This run uses the ASAP7 PDK with modified .lib files. The gates' delay, capacitance and power values were changed, so the results differ from those of the original ASAP7. The other PDK files (.lef, .gds, wire RC) are unchanged.

**src/rtl/id_ex_stage_if.sv**
```systemverilog
// Signal bundle between decode, the ID/EX register and the ALU/bypass network.
// The master side drives decode, MEM and WB inputs; the slave side is the stage.
interface id_ex_stage_if #(
   parameter int DATA_W = 32,
   parameter int RA_W   = 5
);
   logic              hold;
   logic              flush;
   logic              id_valid;
   logic [DATA_W-1:0] id_pc;
   logic [DATA_W-1:0] id_imm;
   logic [RA_W-1:0]   id_rs1;
   logic [RA_W-1:0]   id_rs2;
   logic [RA_W-1:0]   id_rd;
   logic              id_use_rs1;
   logic              id_use_rs2;
   logic [DATA_W-1:0] id_rs1_val;
   logic [DATA_W-1:0] id_rs2_val;
   logic [3:0]        id_alu_op;
   logic              id_src_pc;
   logic              id_src_imm;
   logic              id_reg_write;
   logic              id_mem_read;
   logic              id_mem_write;
   logic [RA_W-1:0]   mem_rd;
   logic              mem_reg_write;
   logic [DATA_W-1:0] mem_result;
   logic [RA_W-1:0]   wb_rd;
   logic              wb_reg_write;
   logic [DATA_W-1:0] wb_data;
   logic              stall_id;
   logic              ex_valid;
   logic [3:0]        ex_alu_op;
   logic [DATA_W-1:0] ex_x;
   logic [DATA_W-1:0] ex_y;
   logic [DATA_W-1:0] ex_store_data;
   logic [DATA_W-1:0] ex_pc;
   logic [RA_W-1:0]   ex_rd;
   logic              ex_reg_write;
   logic              ex_mem_read;
   logic              ex_mem_write;
   logic [15:0]       bubble_cnt;

   modport master (
      output hold, flush, id_valid, id_pc, id_imm, id_rs1, id_rs2, id_rd,
             id_use_rs1, id_use_rs2, id_rs1_val, id_rs2_val, id_alu_op,
             id_src_pc, id_src_imm, id_reg_write, id_mem_read, id_mem_write,
             mem_rd, mem_reg_write, mem_result, wb_rd, wb_reg_write, wb_data,
      input  stall_id, ex_valid, ex_alu_op, ex_x, ex_y, ex_store_data, ex_pc,
             ex_rd, ex_reg_write, ex_mem_read, ex_mem_write, bubble_cnt
   );

   modport slave (
      input  hold, flush, id_valid, id_pc, id_imm, id_rs1, id_rs2, id_rd,
             id_use_rs1, id_use_rs2, id_rs1_val, id_rs2_val, id_alu_op,
             id_src_pc, id_src_imm, id_reg_write, id_mem_read, id_mem_write,
             mem_rd, mem_reg_write, mem_result, wb_rd, wb_reg_write, wb_data,
      output stall_id, ex_valid, ex_alu_op, ex_x, ex_y, ex_store_data, ex_pc,
             ex_rd, ex_reg_write, ex_mem_read, ex_mem_write, bubble_cnt
   );
endinterface

```
**src/rtl/id_ex_stage.sv**
```systemverilog
// ID/EX pipeline register with MEM/WB operand bypass, load-use bubble insertion,
// branch flush and a saturating bubble counter.
module id_ex_stage #(
   parameter int DATA_W = 32,
   parameter int RA_W   = 5
) (
   input  logic          clk,
   input  logic          rst_n,
   id_ex_stage_if.slave  bus
);
   logic              valid_reg;
   logic [DATA_W-1:0] pc_reg;
   logic [DATA_W-1:0] imm_reg;
   logic [RA_W-1:0]   rs_reg [2];
   logic [DATA_W-1:0] rs_val_reg [2];
   logic [RA_W-1:0]   rd_reg;
   logic [3:0]        alu_op_reg;
   logic              src_pc_reg;
   logic              src_imm_reg;
   logic              reg_write_reg;
   logic              mem_read_reg;
   logic              mem_write_reg;
   logic [15:0]       bubble_cnt_reg;
   logic [15:0]       bubble_cnt_next;

   logic [RA_W-1:0]   id_rs [2];
   logic              id_use [2];
   logic [DATA_W-1:0] id_rs_val [2];
   logic [1:0]        rs_hit;
   logic [DATA_W-1:0] cap_val [2];
   logic [DATA_W-1:0] fwd [2];
   logic              haz;

   assign id_rs[0]     = bus.id_rs1;
   assign id_rs[1]     = bus.id_rs2;
   assign id_use[0]    = bus.id_use_rs1;
   assign id_use[1]    = bus.id_use_rs2;
   assign id_rs_val[0] = bus.id_rs1_val;
   assign id_rs_val[1] = bus.id_rs2_val;

   genvar gi;
   generate
      for (gi = 0; gi < 2; gi++) begin : g_opnd
         assign rs_hit[gi] = id_use[gi] && (rd_reg == id_rs[gi]);
         // Write-through: the register file write lands this same cycle.
         assign cap_val[gi] = (bus.wb_reg_write && bus.wb_rd != '0 && bus.wb_rd == id_rs[gi])
                              ? bus.wb_data : id_rs_val[gi];
         always_comb begin
            fwd[gi] = rs_val_reg[gi];
            if (bus.mem_reg_write && bus.mem_rd != '0 && bus.mem_rd == rs_reg[gi])
               fwd[gi] = bus.mem_result;
            else if (bus.wb_reg_write && bus.wb_rd != '0 && bus.wb_rd == rs_reg[gi])
               fwd[gi] = bus.wb_data;
         end
      end
   endgenerate

   assign haz = bus.id_valid && valid_reg && mem_read_reg && (rd_reg != '0) && (|rs_hit);
   assign bubble_cnt_next = (bubble_cnt_reg == 16'hFFFF) ? bubble_cnt_reg : bubble_cnt_reg + 16'd1;

   always_ff @(posedge clk or negedge rst_n) begin
      if (!rst_n) begin
         valid_reg      <= 1'b0;
         pc_reg         <= '0;
         imm_reg        <= '0;
         rd_reg         <= '0;
         alu_op_reg     <= '0;
         src_pc_reg     <= 1'b0;
         src_imm_reg    <= 1'b0;
         reg_write_reg  <= 1'b0;
         mem_read_reg   <= 1'b0;
         mem_write_reg  <= 1'b0;
         bubble_cnt_reg <= '0;
         for (int i = 0; i < 2; i++) begin
            rs_reg[i]     <= '0;
            rs_val_reg[i] <= '0;
         end
      end else if (bus.hold) begin
         // Frozen pipeline: everything keeps its value.
      end else if (bus.flush || haz) begin
         valid_reg      <= 1'b0;
         rd_reg         <= '0;
         alu_op_reg     <= '0;
         reg_write_reg  <= 1'b0;
         mem_read_reg   <= 1'b0;
         mem_write_reg  <= 1'b0;
         bubble_cnt_reg <= bubble_cnt_next;
      end else begin
         valid_reg      <= bus.id_valid;
         pc_reg         <= bus.id_pc;
         imm_reg        <= bus.id_imm;
         rd_reg         <= bus.id_rd;
         alu_op_reg     <= bus.id_alu_op;
         src_pc_reg     <= bus.id_src_pc;
         src_imm_reg    <= bus.id_src_imm;
         reg_write_reg  <= bus.id_reg_write & bus.id_valid;
         mem_read_reg   <= bus.id_mem_read & bus.id_valid;
         mem_write_reg  <= bus.id_mem_write & bus.id_valid;
         if (!bus.id_valid)
            bubble_cnt_reg <= bubble_cnt_next;
         for (int i = 0; i < 2; i++) begin
            rs_reg[i]     <= id_rs[i];
            rs_val_reg[i] <= cap_val[i];
         end
      end
   end

   assign bus.stall_id      = haz & ~bus.flush & ~bus.hold;
   assign bus.ex_valid      = valid_reg;
   assign bus.ex_alu_op     = alu_op_reg;
   assign bus.ex_x          = src_pc_reg ? pc_reg : fwd[0];
   assign bus.ex_y          = src_imm_reg ? imm_reg : fwd[1];
   assign bus.ex_store_data = fwd[1];
   assign bus.ex_pc         = pc_reg;
   assign bus.ex_rd         = rd_reg;
   assign bus.ex_reg_write  = reg_write_reg;
   assign bus.ex_mem_read   = mem_read_reg;
   assign bus.ex_mem_write  = mem_write_reg;
   assign bus.bubble_cnt    = bubble_cnt_reg;
endmodule

```
**src/flat_wrapper.sv**
```systemverilog
// flat-port wrapper written by rule: the top's interface ports become plain ports
module id_ex_stage_flat 
#(
   parameter int DATA_W = 32,
   parameter int RA_W   = 5
)
  (clk, rst_n, bus_hold, bus_flush, bus_id_valid, bus_id_pc, bus_id_imm, bus_id_rs1, bus_id_rs2, bus_id_rd, bus_id_use_rs1, bus_id_use_rs2, bus_id_rs1_val, bus_id_rs2_val, bus_id_alu_op, bus_id_src_pc, bus_id_src_imm, bus_id_reg_write, bus_id_mem_read, bus_id_mem_write, bus_mem_rd, bus_mem_reg_write, bus_mem_result, bus_wb_rd, bus_wb_reg_write, bus_wb_data, bus_stall_id, bus_ex_valid, bus_ex_alu_op, bus_ex_x, bus_ex_y, bus_ex_store_data, bus_ex_pc, bus_ex_rd, bus_ex_reg_write, bus_ex_mem_read, bus_ex_mem_write, bus_bubble_cnt);
  id_ex_stage_if #(.DATA_W(DATA_W), .RA_W(RA_W)) bus_i ();
  input  logic clk;
  input  logic rst_n;
  input wire logic [$bits(bus_i.hold)-1:0] bus_hold;
  input wire logic [$bits(bus_i.flush)-1:0] bus_flush;
  input wire logic [$bits(bus_i.id_valid)-1:0] bus_id_valid;
  input wire logic [$bits(bus_i.id_pc)-1:0] bus_id_pc;
  input wire logic [$bits(bus_i.id_imm)-1:0] bus_id_imm;
  input wire logic [$bits(bus_i.id_rs1)-1:0] bus_id_rs1;
  input wire logic [$bits(bus_i.id_rs2)-1:0] bus_id_rs2;
  input wire logic [$bits(bus_i.id_rd)-1:0] bus_id_rd;
  input wire logic [$bits(bus_i.id_use_rs1)-1:0] bus_id_use_rs1;
  input wire logic [$bits(bus_i.id_use_rs2)-1:0] bus_id_use_rs2;
  input wire logic [$bits(bus_i.id_rs1_val)-1:0] bus_id_rs1_val;
  input wire logic [$bits(bus_i.id_rs2_val)-1:0] bus_id_rs2_val;
  input wire logic [$bits(bus_i.id_alu_op)-1:0] bus_id_alu_op;
  input wire logic [$bits(bus_i.id_src_pc)-1:0] bus_id_src_pc;
  input wire logic [$bits(bus_i.id_src_imm)-1:0] bus_id_src_imm;
  input wire logic [$bits(bus_i.id_reg_write)-1:0] bus_id_reg_write;
  input wire logic [$bits(bus_i.id_mem_read)-1:0] bus_id_mem_read;
  input wire logic [$bits(bus_i.id_mem_write)-1:0] bus_id_mem_write;
  input wire logic [$bits(bus_i.mem_rd)-1:0] bus_mem_rd;
  input wire logic [$bits(bus_i.mem_reg_write)-1:0] bus_mem_reg_write;
  input wire logic [$bits(bus_i.mem_result)-1:0] bus_mem_result;
  input wire logic [$bits(bus_i.wb_rd)-1:0] bus_wb_rd;
  input wire logic [$bits(bus_i.wb_reg_write)-1:0] bus_wb_reg_write;
  input wire logic [$bits(bus_i.wb_data)-1:0] bus_wb_data;
  output wire logic [$bits(bus_i.stall_id)-1:0] bus_stall_id;
  output wire logic [$bits(bus_i.ex_valid)-1:0] bus_ex_valid;
  output wire logic [$bits(bus_i.ex_alu_op)-1:0] bus_ex_alu_op;
  output wire logic [$bits(bus_i.ex_x)-1:0] bus_ex_x;
  output wire logic [$bits(bus_i.ex_y)-1:0] bus_ex_y;
  output wire logic [$bits(bus_i.ex_store_data)-1:0] bus_ex_store_data;
  output wire logic [$bits(bus_i.ex_pc)-1:0] bus_ex_pc;
  output wire logic [$bits(bus_i.ex_rd)-1:0] bus_ex_rd;
  output wire logic [$bits(bus_i.ex_reg_write)-1:0] bus_ex_reg_write;
  output wire logic [$bits(bus_i.ex_mem_read)-1:0] bus_ex_mem_read;
  output wire logic [$bits(bus_i.ex_mem_write)-1:0] bus_ex_mem_write;
  output wire logic [$bits(bus_i.bubble_cnt)-1:0] bus_bubble_cnt;
  assign bus_i.hold = bus_hold;
  assign bus_i.flush = bus_flush;
  assign bus_i.id_valid = bus_id_valid;
  assign bus_i.id_pc = bus_id_pc;
  assign bus_i.id_imm = bus_id_imm;
  assign bus_i.id_rs1 = bus_id_rs1;
  assign bus_i.id_rs2 = bus_id_rs2;
  assign bus_i.id_rd = bus_id_rd;
  assign bus_i.id_use_rs1 = bus_id_use_rs1;
  assign bus_i.id_use_rs2 = bus_id_use_rs2;
  assign bus_i.id_rs1_val = bus_id_rs1_val;
  assign bus_i.id_rs2_val = bus_id_rs2_val;
  assign bus_i.id_alu_op = bus_id_alu_op;
  assign bus_i.id_src_pc = bus_id_src_pc;
  assign bus_i.id_src_imm = bus_id_src_imm;
  assign bus_i.id_reg_write = bus_id_reg_write;
  assign bus_i.id_mem_read = bus_id_mem_read;
  assign bus_i.id_mem_write = bus_id_mem_write;
  assign bus_i.mem_rd = bus_mem_rd;
  assign bus_i.mem_reg_write = bus_mem_reg_write;
  assign bus_i.mem_result = bus_mem_result;
  assign bus_i.wb_rd = bus_wb_rd;
  assign bus_i.wb_reg_write = bus_wb_reg_write;
  assign bus_i.wb_data = bus_wb_data;
  assign bus_stall_id = bus_i.stall_id;
  assign bus_ex_valid = bus_i.ex_valid;
  assign bus_ex_alu_op = bus_i.ex_alu_op;
  assign bus_ex_x = bus_i.ex_x;
  assign bus_ex_y = bus_i.ex_y;
  assign bus_ex_store_data = bus_i.ex_store_data;
  assign bus_ex_pc = bus_i.ex_pc;
  assign bus_ex_rd = bus_i.ex_rd;
  assign bus_ex_reg_write = bus_i.ex_reg_write;
  assign bus_ex_mem_read = bus_i.ex_mem_read;
  assign bus_ex_mem_write = bus_i.ex_mem_write;
  assign bus_bubble_cnt = bus_i.bubble_cnt;
  id_ex_stage #(.DATA_W(DATA_W), .RA_W(RA_W)) u_core (.clk(clk), .rst_n(rst_n), .bus(bus_i));
endmodule
```
**config.mk**
```make
export PLATFORM = asap7
export DESIGN_NAME = id_ex_stage_flat
export DESIGN_NICKNAME = d
export VERILOG_FILES = /design/src/rtl/id_ex_stage_if.sv /design/src/rtl/id_ex_stage.sv /design/src/flat_wrapper.sv
export SDC_FILE = /design/constraint.sdc
export NUM_CORES = 1
export LEC_CHECK = 0
export ABC_AREA = 1
export BUFFER_PORTS_ARGS = -buffer_cell BUFx4_ASAP7_75t_R
export CAP_MARGIN = 20
export CORE_UTILIZATION = 55
export CORNER = TC
export CTS_CLUSTER_SIZE = 25
export DETAILED_ROUTE_END_ITERATION = 10
export PLACE_DENSITY = 0.83
export SLEW_MARGIN = 20
export SYNTH_ARGS = -nofsm -noshare
export SYNTH_HDL_FRONTEND = slang
export SYNTH_SLANG_ARGS = --single-unit
export TC_NLDM_LIB_FILES = /design/modified/asap7sc7p5t_AO_RVT_TT_nldm_211120.lib /design/modified/asap7sc7p5t_INVBUF_RVT_TT_nldm_220122.lib /design/modified/asap7sc7p5t_OA_RVT_TT_nldm_211120.lib /design/modified/asap7sc7p5t_SIMPLE_RVT_TT_nldm_211120.lib /design/modified/asap7sc7p5t_SEQ_RVT_TT_nldm_220123.lib
```
**constraint.sdc**
```tcl
# times in ps, capacitances in fF
create_clock -name clk -period 520 [get_ports clk]
set_input_delay 104 -clock clk [delete_from_list [all_inputs] [get_ports clk]]
set_output_delay 104 -clock clk [all_outputs]
set_load 2 [all_outputs]
```
**asap7_excerpts/config.mk**
```make
# Excerpt of asap7/config.mk
# The design's config.mk overrides what is set with ?=.
export DONT_USE_CELLS          = *x1p*_ASAP7* *xp*_ASAP7*
export DONT_USE_CELLS          += SDF* ICG*
export PLACE_DENSITY ?= 0.60
export MIN_ROUTING_LAYER       ?= M2
export MIN_CLK_ROUTING_LAYER   ?= M4
export MAX_ROUTING_LAYER       ?= M7
```
**asap7_excerpts/tech.lef**
```lef
# Excerpt of asap7/lef/asap7_tech_1x_201209.lef
LAYER M1
  TYPE ROUTING ;
  DIRECTION VERTICAL ;
  PITCH 0.036 ;
  WIDTH 0.018 ;
END M1
LAYER M2
  TYPE ROUTING ;
  DIRECTION HORIZONTAL ;
  WIDTH 0.018 ;
  PITCH 0.045 0.036 ;
END M2
LAYER M3
  TYPE ROUTING ;
  DIRECTION VERTICAL ;
  PITCH 0.036 ;
  WIDTH 0.018 ;
END M3
LAYER M4
  TYPE ROUTING ;
  DIRECTION HORIZONTAL ;
  PITCH 0.048 ;
  WIDTH 0.024 ;
END M4
LAYER M5
  TYPE ROUTING ;
  DIRECTION VERTICAL ;
  PITCH 0.048 ;
  WIDTH 0.024 ;
END M5
LAYER M6
  TYPE ROUTING ;
  DIRECTION HORIZONTAL ;
  PITCH 0.064 ;
  WIDTH 0.032 ;
END M6
LAYER M7
  TYPE ROUTING ;
  DIRECTION VERTICAL ;
  PITCH 0.064 ;
  WIDTH 0.032 ;
  TYPE ROUTING ;
  DIRECTION VERTICAL ;
END M7
# Excerpt of asap7/lef/asap7sc7p5t_28_R_1x_220121a.lef
SITE asap7sc7p5t
  CLASS CORE ;
  SIZE 0.054 BY 0.270 ;
END asap7sc7p5t
```
**asap7_excerpts/setRC.tcl**
```tcl
# Excerpt of asap7/setRC.tcl
# kohm/um and fF/um, for estimates until the routed wires are extracted.
set_layer_rc -layer M2 -resistance 4.62311E-02 -capacitance 1.84542E-01
set_layer_rc -layer M3 -resistance 3.63251E-02 -capacitance 1.53955E-01
set_layer_rc -layer M4 -resistance 2.03083E-02 -capacitance 1.89434E-01
set_layer_rc -layer M5 -resistance 1.93005E-02 -capacitance 1.71593E-01
set_layer_rc -layer M6 -resistance 1.18619E-02 -capacitance 1.76146E-01
set_layer_rc -layer M7 -resistance 1.25311E-02 -capacitance 1.47030E-01
set_wire_rc -signal -resistance 3.23151E-02 -capacitance 1.73323E-01
set_wire_rc -clock -resistance 5.13971E-02 -capacitance 1.44549E-01
```
**asap7_excerpts/modified/cells.lib**
```liberty
/* Modified .lib (not the original ASAP7 values) */
/* An excerpt, not the whole library; the values are the modified ones that the flow read. Cells:
   for some kinds of gate, the type with the most total area after synthesis. Some cells of the
   worst setup path after layout are included. Delay tables are given for some arcs of that path,
   cut to the rows and columns near its slews and loads. The other tables are samples, cut to their
   first index points. Units and nominal conditions, the same in each file, are given once. Other
   cells, attributes and tables are omitted. */
/* /design/modified/asap7sc7p5t_AO_RVT_TT_nldm_211120.lib (modified) */
library (asap7sc7p5t_AO_RVT_TT_nldm_211120) {
  delay_model : table_lookup;
  capacitive_load_unit (1,ff);
  leakage_power_unit : "1pW";
  time_unit : "1ps";
  voltage_unit : "1V";
  nom_voltage : 0.7;
  lu_table_template (delay_template_7x7_x1) {
    variable_1 : input_net_transition;
    variable_2 : total_output_net_capacitance;
  }
  cell (AO21x1_ASAP7_75t_R) {
    area : 0.08748;
    leakage_power () {
      value : 280.279;
    }
    pin (Y) {
      direction : output;
      function : "(A1 * A2) + (B)";
      timing () {
        related_pin : "A1";
        timing_sense : positive_unate;
        timing_type : combinational;
        cell_rise (delay_template_7x7_x1) {
          index_1 ("5, 10, 20");
          index_2 ("0.72, 1.44");
          values ( \
            "17.3334, 20.7354", \
            "18.4851, 21.8855", \
            "20.6007, 24.0048" \
          );
        }
      }
    }
    pin (A1) {
      direction : input;
      capacitance : 0.622748;
    }
    pin (A2) {
      direction : input;
      capacitance : 0.638422;
    }
    pin (B) {
      direction : input;
      capacitance : 0.639225;
    }
  }
}
/* /design/modified/asap7sc7p5t_INVBUF_RVT_TT_nldm_220122.lib (modified) */
library (asap7sc7p5t_INVBUF_RVT_TT_nldm_211120) {
  lu_table_template (delay_template_7x7_x1) {
    variable_1 : input_net_transition;
    variable_2 : total_output_net_capacitance;
  }
  cell (BUFx2_ASAP7_75t_R) {
    area : 0.0729;
    leakage_power () {
      value : 287.859;
    }
    pin (Y) {
      direction : output;
      function : "A";
    }
    pin (A) {
      direction : input;
      capacitance : 0.609078;
    }
  }
  cell (BUFx3_ASAP7_75t_R) {
    area : 0.08748;
    pin (Y) {
      direction : output;
      function : "A";
      timing () {
        related_pin : "A";
        timing_sense : positive_unate;
        timing_type : combinational;
        cell_rise (delay_template_7x7_x1) {
          index_1 ("40, 80, 160");
          index_2 ("1.44, 2.88");
          values ( \
            "28.1898, 30.8759", \
            "35.9516, 38.7839", \
            "46.1394, 49.3052" \
          );
        }
      }
    }
    pin (A) {
      direction : input;
      capacitance : 0.717733;
    }
  }
  cell (INVx1_ASAP7_75t_R) {
    area : 0.04374;
    leakage_power () {
      value : 105.899;
    }
    pin (Y) {
      direction : output;
      function : "!A";
      timing () {
        related_pin : "A";
        timing_sense : negative_unate;
        timing_type : combinational;
        cell_fall (delay_template_7x7_x1) {
          index_1 ("40, 80");
          index_2 ("0.72, 1.44, 2.88");
          values ( \
            "16.0555, 21.5653, 29.7457", \
            "21.0026, 28.6987, 40.1679" \
          );
        }
      }
    }
    pin (A) {
      direction : input;
      capacitance : 0.650924;
    }
  }
}
/* /design/modified/asap7sc7p5t_OA_RVT_TT_nldm_211120.lib (modified) */
library (asap7sc7p5t_OA_RVT_TT_nldm_211120) {
  lu_table_template (delay_template_7x7_x1) {
    variable_1 : input_net_transition;
    variable_2 : total_output_net_capacitance;
  }
  cell (OAI21x1_ASAP7_75t_R) {
    area : 0.11664;
    leakage_power () {
      value : 294.179;
    }
    pin (Y) {
      direction : output;
      function : "(!A1 * !A2) + (!B)";
      timing () {
        related_pin : "A1";
        timing_sense : negative_unate;
        timing_type : combinational;
        cell_rise (delay_template_7x7_x1) {
          index_1 ("5, 10");
          index_2 ("1.44, 2.88");
          values ( \
            "16.8722, 24.1116", \
            "18.8506, 26.1357" \
          );
        }
      }
    }
    pin (A1) {
      direction : input;
      capacitance : 0.956664;
    }
    pin (A2) {
      direction : input;
      capacitance : 0.819147;
    }
    pin (B) {
      direction : input;
      capacitance : 1.07559;
    }
  }
}
/* /design/modified/asap7sc7p5t_SIMPLE_RVT_TT_nldm_211120.lib (modified) */
library (asap7sc7p5t_SIMPLE_RVT_TT_nldm_211120) {
  lu_table_template (delay_template_7x7_x1) {
    variable_1 : input_net_transition;
    variable_2 : total_output_net_capacitance;
  }
  power_lut_template (power_template_7x7_x1) {
    variable_1 : input_transition_time;
    variable_2 : total_output_net_capacitance;
  }
  cell (AND2x2_ASAP7_75t_R) {
    area : 0.08748;
    pin (Y) {
      direction : output;
      function : "(A * B)";
      timing () {
        related_pin : "B";
        timing_sense : positive_unate;
        timing_type : combinational;
        cell_fall (delay_template_7x7_x1) {
          index_1 ("20, 40");
          index_2 ("1.44, 2.88");
          values ( \
            "21.6915, 24.4429", \
            "27.441, 30.2879" \
          );
        }
      }
    }
    pin (A) {
      direction : input;
      capacitance : 0.546158;
    }
    pin (B) {
      direction : input;
      capacitance : 0.594744;
    }
  }
  cell (AND3x1_ASAP7_75t_R) {
    area : 0.08748;
    leakage_power () {
      value : 159.201;
    }
    pin (Y) {
      direction : output;
      function : "(A * B * C)";
    }
    pin (A) {
      direction : input;
      capacitance : 0.666423;
    }
    pin (B) {
      direction : input;
      capacitance : 0.624907;
    }
    pin (C) {
      direction : input;
      capacitance : 0.624088;
    }
  }
  cell (NAND2x1_ASAP7_75t_R) {
    area : 0.08748;
    leakage_power () {
      value : 154.188;
    }
    pin (Y) {
      direction : output;
      function : "(!A) + (!B)";
      internal_power () {
        related_pin : "B";
        rise_power (power_template_7x7_x1) {
          index_1 ("5, 10, 20");
          index_2 ("0.72, 1.44, 2.88");
          values ( \
            "0.170628, 0.177415, 0.182912", \
            "0.163915, 0.169233, 0.175384", \
            "0.157274, 0.161321, 0.16745" \
          );
        }
      }
    }
    pin (A) {
      direction : input;
      capacitance : 1.22783;
    }
    pin (B) {
      direction : input;
      capacitance : 1.22801;
    }
  }
  cell (NAND3x1_ASAP7_75t_R) {
    area : 0.16038;
    pin (Y) {
      direction : output;
      function : "(!A) + (!B) + (!C)";
      timing () {
        related_pin : "A";
        timing_sense : negative_unate;
        timing_type : combinational;
        cell_fall (delay_template_7x7_x1) {
          index_1 ("10, 20, 40");
          index_2 ("1.44, 2.88, 5.76");
          values ( \
            "9.41816, 13.0268, 20.2345", \
            "11.826, 15.8392, 22.9913", \
            "15.0005, 20.3244, 28.6904" \
          );
        }
      }
    }
    pin (A) {
      direction : input;
      capacitance : 1.60404;
    }
    pin (B) {
      direction : input;
      capacitance : 1.56281;
    }
    pin (C) {
      direction : input;
      capacitance : 1.49792;
    }
  }
  cell (NOR2x1_ASAP7_75t_R) {
    area : 0.08748;
    leakage_power () {
      value : 134.583;
    }
    pin (Y) {
      direction : output;
      function : "(!A * !B)";
      timing () {
        related_pin : "A";
        timing_sense : negative_unate;
        timing_type : combinational;
        cell_fall (delay_template_7x7_x1) {
          index_1 ("10, 20");
          index_2 ("0.72, 1.44");
          values ( \
            "11.213, 13.8558", \
            "14.6173, 17.5767" \
          );
        }
      }
      internal_power () {
        related_pin : "B";
        rise_power (power_template_7x7_x1) {
          index_1 ("5, 10");
          index_2 ("0.72, 1.44, 2.88");
          values ( \
            "0.189307, 0.193017, 0.195683", \
            "0.183305, 0.189014, 0.190598" \
          );
        }
      }
    }
    pin (A) {
      direction : input;
      capacitance : 0.86117;
    }
    pin (B) {
      direction : input;
      capacitance : 0.874775;
    }
  }
  cell (OR3x1_ASAP7_75t_R) {
    area : 0.08748;
    pin (Y) {
      direction : output;
      function : "(A) + (B) + (C)";
      timing () {
        related_pin : "C";
        timing_sense : positive_unate;
        timing_type : combinational;
        cell_fall (delay_template_7x7_x1) {
          index_1 ("10, 20, 40");
          index_2 ("2.88, 5.76, 11.52");
          values ( \
            "32.0554, 40.5733, 56.4555", \
            "33.7643, 42.31, 58.1921", \
            "36.8887, 45.4103, 61.3253" \
          );
        }
      }
    }
    pin (A) {
      direction : input;
      capacitance : 0.603339;
    }
    pin (B) {
      direction : input;
      capacitance : 0.564123;
    }
    pin (C) {
      direction : input;
      capacitance : 0.564415;
    }
  }
  cell (OR4x1_ASAP7_75t_R) {
    area : 0.10206;
    leakage_power () {
      value : 145.676;
    }
    pin (Y) {
      direction : output;
      function : "(A) + (B) + (C) + (D)";
    }
    pin (A) {
      direction : input;
      capacitance : 0.608098;
    }
    pin (B) {
      direction : input;
      capacitance : 0.562892;
    }
    pin (C) {
      direction : input;
      capacitance : 0.558733;
    }
    pin (D) {
      direction : input;
      capacitance : 0.578577;
    }
  }
  cell (TIEHIx1_ASAP7_75t_R) {
    area : 0.04374;
    leakage_power () {
      value : 1.37663;
    }
    pin (H) {
      direction : output;
      function : "1";
    }
  }
  cell (XOR2x2_ASAP7_75t_R) {
    area : 0.16038;
    leakage_power () {
      value : 459.446;
    }
    pin (Y) {
      direction : output;
      function : "(A * !B) + (!A * B)";
      timing () {
        related_pin : "A";
        timing_sense : positive_unate;
        timing_type : combinational;
        when : "!B";
        cell_rise (delay_template_7x7_x1) {
          index_1 ("5, 10, 20");
          index_2 ("1.44, 2.88");
          values ( \
            "27.5488, 32.221", \
            "28.9915, 33.6604", \
            "31.6665, 36.3137" \
          );
        }
      }
    }
    pin (A) {
      direction : input;
      capacitance : 0.837962;
    }
    pin (B) {
      direction : input;
      capacitance : 0.884548;
    }
  }
}
/* /design/modified/asap7sc7p5t_SEQ_RVT_TT_nldm_220123.lib (modified) */
library (asap7sc7p5t_SEQ_RVT_TT_nldm_220123) {
  lu_table_template (delay_template_7x7) {
    variable_1 : input_net_transition;
    variable_2 : total_output_net_capacitance;
  }
  power_lut_template (passive_power_template_7x1) {
    variable_1 : input_transition_time;
  }
  cell (DFFASRHQNx1_ASAP7_75t_R) {
    area : 0.37908;
    leakage_power () {
      value : 403.977;
    }
    pin (QN) {
      direction : output;
      function : "IQN";
      timing () {
        related_pin : "CLK";
        timing_sense : non_unate;
        timing_type : rising_edge;
        cell_rise (delay_template_7x7) {
          index_1 ("10, 20");
          index_2 ("1.44, 2.88, 5.76");
          values ( \
            "70.4167, 80.7438, 97.8145", \
            "74.4976, 84.8136, 101.878" \
          );
        }
      }
    }
    pin (CLK) {
      direction : input;
      capacitance : 0.425867;
      internal_power () {
        when : "(!D * !RESETN * !SETN * !QN)";
        rise_power (passive_power_template_7x1) {
          index_1 ("5, 10");
          values ( \
            "0.245653, 0.242979" \
          );
        }
      }
    }
    pin (D) {
      direction : input;
      capacitance : 0.516745;
    }
    pin (RESETN) {
      direction : input;
      capacitance : 0.680607;
    }
    pin (SETN) {
      direction : input;
      capacitance : 0.993094;
    }
    ff (IQN,IQNN) {
      clear : "!SETN";
      clocked_on : "CLK";
      next_state : "!D";
      preset : "!RESETN";
    }
  }
}
```
The following results are with the modified .lib, not the original.
== Word-level counts from Yosys, hierarchy flattened ==
Cells that the tools add are included.
Cells by class
  bitwise operators: 8
  muxes and demuxes: 17
  reductions and logical operators: 21
  equal/unequal tests: 10
  $add $sub $neg: 1
Operators by type and width (count)
  two-way mux 32 bit: 8
  two-way mux 16 bit: 3
  equality test 5 bit: 8
  adder 16 x 1 -> 16 bit (second input constant): 1
  equality test 16 bit (second input constant): 1
  nonzero test 5 bit: 3
  logical AND 1 bit: 14
  bitwise AND 1 bit: 5
  two-way mux 5 bit: 1
  two-way mux 1 bit: 4
  two-way mux 4 bit: 1
  AND reduction 2 bit: 2
  NOT 1 bit: 3
  inequality test 2 x 1 -> 1 bit (second input constant): 1
  OR reduction 2 bit: 1
  logical OR 1 bit: 1
Word-level totals
  bits of input ports: 235
  register bits: 169
  word-level logic and storage cells: 72
  output and inout port bits: 158

== Logic depth before layout (Yosys ltp) ==
  depth after elaboration: 7
  gate-level depth with buffers: 10
  gate-level depth less buffers: 9

== Least setup slack after synthesis ==
No wires, ideal clock.
  path kind: input to output
  start point: in bus_wb_rd[4]
  end point: out bus_ex_x[10]
  required time: 416.0 ps
  data arrival time: 324.8 ps
  cell stages on the path: 7
  setup slack: 91.2 ps
  path buffers: 1
  cell sequence: OR3x1 -> OAI21x1 -> NOR2x1 -> BUFx2 -> NAND2x1 -> AOI21x1 -> OAI21x1
On the way
  cells in the longest elaborated chain, start to end: 6
  elaborated cells between the ends (all ways): 7
  classes of those cells: eq/ne: 1; mux: 3; reduce/logical: 3
RTL lines
  from (decl): line flat_wrapper.sv:32  | input wire logic [$bits(bus_i.wb_rd)-1:0] bus_wb_rd;
  nonzero test 5 bit: line id_ex_stage.sv:52  | else if (bus.wb_reg_write && bus.wb_rd != '0 && bus.wb_rd == rs_reg[gi])
  logical AND 1 bit: line id_ex_stage.sv:52
  logical AND 1 bit (*): line id_ex_stage.sv:52
  two-way mux 32 bit (*): line id_ex_stage.sv:52
  two-way mux 32 bit (*): line id_ex_stage.sv:50  | if (bus.mem_reg_write && bus.mem_rd != '0 && bus.mem_rd == rs_reg[gi])
  two-way mux 32 bit (*): line id_ex_stage.sv:111  | assign bus.ex_x = src_pc_reg ? pc_reg : fwd[0];
  to (decl): line flat_wrapper.sv:38  | output wire logic [$bits(bus_i.ex_x)-1:0] bus_ex_x;
Every way passes the cells marked *; elsewhere a longest branch is shown, timed or not.

== Final worst setup path ==
  start point: reg u_core.rs_reg[4] (netlist name)
  end point: out bus_ex_store_data[18]
On the way
  cells in the longest elaborated chain, start to end: 4
  elaborated cells between the ends (all ways): 6
  classes of those cells: eq/ne: 2; mux: 2; reduce/logical: 2
RTL lines
  from (decl): line id_ex_stage.sv:14  | logic [RA_W-1:0] rs_reg [2];
  from (signal, indexed assignment): line id_ex_stage.sv:102  | rs_reg[i] <= id_rs[i];
  equality test 5 bit: line id_ex_stage.sv:52
  logical AND 1 bit: line id_ex_stage.sv:52
  two-way mux 32 bit: line id_ex_stage.sv:52
  two-way mux 32 bit (*): line id_ex_stage.sv:50
  to (decl): line flat_wrapper.sv:40  | output wire logic [$bits(bus_i.ex_store_data)-1:0] bus_ex_store_data;
Marked as above.

== Use of the excerpt's cells after synthesis ==
Cells by type
  DFFASRHQNx1: count 169, total area 64.065 µm²
  NAND2x1: count 257, total area 22.482 µm²
  NOR2x1: count 198, total area 17.321 µm²
  OAI21x1: count 120, total area 13.997 µm²
  AO21x1: count 143, total area 12.510 µm²
  INVx1: count 228, total area 9.973 µm²
  AND3x1: count 74, total area 6.474 µm²
  AND2x2: count 70, total area 6.124 µm²
  BUFx2: count 81, total area 5.905 µm²
  XOR2x2: count 23, total area 3.689 µm²
  OR4x1: count 35, total area 3.572 µm²
  NAND3x1: count 22, total area 3.528 µm²
  BUFx3: count 15, total area 1.312 µm²
  OR3x1: count 5, total area 0.437 µm²
  TIEHIx1: count 1, total area 0.044 µm²
  types not in the excerpt (12): count 154, total area 18.677 µm²
  all cells: count 1595, total area 190.109 µm²

== Slew, load and delay along the final worst setup path ==
Extracted parasitics: loads include the wires, and delays are computed at the effective capacitance, not at the whole load.
Start of the path
  path kind: register to output
  launch clock arrival: 101.3 ps
Arcs
  DFFASRHQNx1: timing arc CLK->QN, edge in and out rise->rise, input wire delay 0.0 ps, slew at the input 18.1 ps, load capacitance 3.26 fF, arc delay 86.1 ps
  BUFx3: timing arc A->Y, edge in and out rise->rise, input wire delay 0.2 ps, slew at the input 52.4 ps, load capacitance 1.99 fF, arc delay 31.6 ps
  NOR2x1: timing arc A->Y, edge in and out rise->fall, input wire delay 0.2 ps, slew at the input 12.9 ps, load capacitance 0.97 fF, arc delay 13.2 ps
  NOR2x1: timing arc B->Y, edge in and out fall->rise, input wire delay 0.1 ps, slew at the input 13.7 ps, load capacitance 1.78 fF, arc delay 16.2 ps
  NAND3x1: timing arc A->Y, edge in and out rise->fall, input wire delay 0.2 ps, slew at the input 22.3 ps, load capacitance 5.12 fF, arc delay 21.7 ps
  OR3x1: timing arc C->Y, edge in and out fall->fall, input wire delay 0.5 ps, slew at the input 34.6 ps, load capacitance 3.36 fF, arc delay 37.2 ps
  BUFx6f: timing arc A->Y, edge in and out fall->fall, input wire delay 0.5 ps, slew at the input 25.9 ps, load capacitance 14.71 fF, arc delay 31.8 ps
  AND2x2: timing arc B->Y, edge in and out fall->fall, input wire delay 3.9 ps, slew at the input 29.0 ps, load capacitance 1.20 fF, arc delay 23.8 ps
  OAI21x1: timing arc A1->Y, edge in and out fall->rise, input wire delay 0.1 ps, slew at the input 8.4 ps, load capacitance 2.80 fF, arc delay 24.8 ps
  INVx1: timing arc A->Y, edge in and out rise->fall, input wire delay 0.7 ps, slew at the input 40.7 ps, load capacitance 0.64 fF, arc delay 15.5 ps
  BUFx4: timing arc A->Y, edge in and out fall->fall, input wire delay 0.0 ps, slew at the input 16.5 ps, load capacitance 2.19 fF, arc delay 32.2 ps
End of the path
  data arrival time: 441.9 ps
  required time: 416.0 ps
  setup slack: -25.9 ps

The following results are with the modified .lib, not the original.
==> key figures <==
Outcome
  – Status: complete, but fails checks
  – Failing checks: negative setup slack

STA
  – Worst Tran Pin Value: between 200 and 250 ps
  – Max-slew violation count: 0
  – Max Fclk: approximately 1800 MHz
  – Fin crit share: 1.05
  – Final setup fails: 96
  – Final hold vios: 0
  – Clock Skew: between 6 and 7 ps
  – Worst Hold Margin: between 1 and 1.5 ps
  – Slew HR: 0.255
  – Post-route minimum period: ~550 ps
  – RSZ-0062 raised after global routing: true
  – Final setup margin: -25.9 ps

Layout
  – Layout cell share with drive strength beyond 1: 0.300
  – Finished Cell Area: 250 um^2
  – Largest register FFs: 64
  – Nets@finish: 2364
  – Antenna diodes: 0
  – Area grow syn2layout: 31.4%
  – # fillers: 1804

Worst setup path
  – Crit. End Element: primary output
  – Worst Setup SP: u_core.rs_reg[4]
  – Critical Path Stages: 10
  – CP top delay family: simple AND/OR/NAND/NOR gates
  – Most frequent CP cell: NOR2x1
  – Crit Path Max Fanout: 15
  – Slowest CP cell: DFFASRHQNx1
  – Startpoint Class: register
  – Max incr delay on CP: 86 ps
  – WP buf/inv: 4
  – R2R cell count: 8
  – Worst endpoint required time: 416 ps
  – Setup CP Type: register to primary output
  – R2R Setup Slk: between 80 and 90 ps
  – Worst r2r src: u_core.bus.ex_rd[1]
  – Cell breakdown of the critical path: BUFx3, NOR2x1, NOR2x1, NAND3x1, OR3x1, BUFx6f, AND2x2, OAI21x1, INVx1, BUFx4
  – Critical path arrival: roughly 440 ps

Global route
  – Largest net degree at the start of global routing: between 100 and 150
  – First-pass GRT wire length: ~8000 um
  – Gr ovfl total: 0
  – Number of global-route vias before repair: 15.1k
  – Total track usage: 0.154

Pwr
  – Peak VDD IR: between 0.002 and 0.0025 V
  – Leak: about 370 nW
  – Combinational Power Share: 0.473
  – Sw frac: 0.433
  – Total chip power: 1.16 mW
  – Pwr dens: 4660 mW/mm^2
  – Internal power: 0.659 mW
  – Clock share of power: 0.212
  – Seq pwr share: 0.315
  – Switch Pwr: around 0.5 mW

Logic synthesis
  – Fraction of the mapped netlist area in simple logic gates: 0.322
  – Mapped Area: between 150 and 200 um^2
  – Syn Inst Count: around 1.6k
  – Largest family of logic cells by synthesized area: simple AND/OR/NAND/NOR gates
  – XOR/XNOR Fraction of Synth Area: 0.0346
  – Largest area contributor in the netlist: DFFASRHQNx1
  – Post-synth top flop: DFFASRHQNx1
  – Most common library cells after synthesis: NAND2x1, INVx1, NOR2x1
  – Register area share after synthesis: 0.337
  – Post-synth cell types: 27
  – Syn avg cell area: around 0.12 um^2
  – Yosys warnings: 1
  – Ys async rst share: 1.00
  – Register bit total from synthesis: 169
  – Compound-Gate Fraction of Synth Area: 0.209
  – Adder-Cell Fraction of Synth Area: 0
  – Synth area leaders: DFFASRHQNx1, NAND2x1, NOR2x1
  – Yosys top cell area share: 0.337
  – Count leader, synth: NAND2x1

Clocking
  – TritonCTS clock tree: done
  – Worst skew pair latency: slightly above 100 ps
  – Clk buf depth: 2
  – H-tree Lvls: 4
  – Clk pin slew, worst setup/hold paths: approximately 19 ps
  – CTS sink cnt: 169
  – Clk root buf: BUFx4
  – Clock buffer count from CTS: 17

Min path
  – Min-delay worst type: input pin to async pin

Floorplanning
  – IO Pins: 393
  – Die Height: about 21 um
  – Die W: slightly above 20 um
  – Die ar.: 424 um^2
  – Initial Util: 0.559
  – Core Box Area: ~340 um^2
  – Row cnt: between 60 and 70

Route
  – Final WL: roughly 5500 um
  – Vias: approximately 16k
  – Final ANT Viol Nets: 0
  – Detailed Routing Iterations Pass 1: 4
  – Starting DRC count in detailed routing: between 300 and 400
  – Via density: around 7.1
  – DRC violations left: 0
  – Mean routed wirelength per cell: ~2.4 um

Place
  – Worst slack, placed: about 22 ps
  – PortBufs: between 300 and 400
  – Gpl congestion: between 0.5 and 0.6
  – DP HPWL: roughly 4000 um
  – Area after DPL: ~240 um^2

Job
  – Max cap viols: 0
-- cells in the final DEF (no fill, tap or decap), drive strengths merged --
cell type / instances
AND2: 70
AND3: 74
AND4: 4
AO21: 143
AO22: 9
AOI21: 101
AOI22: 1
BUF: 472
DFFASRHQN: 169
INV: 241
NAND2: 257
NAND3: 22
NOR2: 199
NOR3: 1
OA21: 1
OAI21: 120
OR2: 6
OR3: 5
OR4: 35
TIEHI: 169
XNOR2: 18
XOR2: 23
-- power by group through the flow --
stage	clock [mW]	sequential [mW]	combinational, mW
after floorplan	0	0.369	0.360
after global placement	0	0.373	0.517
after detailed placement	0	0.373	0.522
after CTS	0.248	0.366	0.545
after global routing	0.259	0.369	0.574
final	0.246	0.367	0.550
-- area by class of cell --
type | count | area, um^2 | area share
clock inverter | 9 | 0.598 | 0.00239
timing repair buffer | 451 | 49.8 | 0.199
multi-input combinational | 1089 | 110 | 0.440
inverter | 232 | 10.2 | 0.0410
tap | 136 | 3.97 | 0.0159
sequential | 169 | 64.1 | 0.257
tie | 169 | 7.39 | 0.0296
clock buffer | 21 | 3.76 | 0.0151
-- repair_timing --
item | 4_1_cts | 5_1_grt
pin swaps | 29 | 14
hold buffers | 0 | 0
setup buffers | 12 | 2
gates resized for setup | 152 | 18
endpoints found under the hold margin | 0 | 0
cloned | 7 | 2
setup endpoints to repair | 96 | 96
-- cells by family (layout without fill, tap and decap cells) --
kind of cell	after synthesis	count (layout)
AND/OR/NAND/NOR	673	673
AO/OA/AOI/OAI	375	375
buffers and inverters	336	713
flip-flops	169	169
XOR/XNOR	41	41
other	1	169
-- worst register-to-register path, stage delays in order (launching register included) --
cell	delay, ps
DFFASRHQNx1	99
INVx2	23
OR4x1	34
OAI21x1	20
AOI21x1	26
NOR2x2	32
BUFx10	71
NAND2x1	74
OAI21x1	25
-- stage by stage --
stage | util | setup TNS (ps) | std cells
global route | 0.734 | -3305 | 2276
finish | 0.734 | -1870 | 2276
floorplan | - | 0 | 1763
CTS | 0.731 | -1464 | 2272
detailed placement | 0.698 | 0 | 2223
global placement | 0.698 | 0 | 2223
-- path summary, 6_finish.rpt --
path / endpoint
min: u_core.imm_reg[15]
min reg2reg: u_core.bus.ex_valid
max: bus_ex_store_data[18]
min in group clk: u_core.bus.ex_rd[2]
max in group asynchronous: u_core.bus.bubble_cnt[13]
max reg2reg: u_core.bus.ex_mem_read
-- per-layer routing --
metal	GRT usage	wire length (um)	part of all wire
M2	0.331	1700	0.31
M3	0.308	2650	0.48
M4	0.0586	803	0.15
M5	0.0602	324	0.059
M6	0	0	0
M7	0	0	0
(Power assumes the default switching activity.)
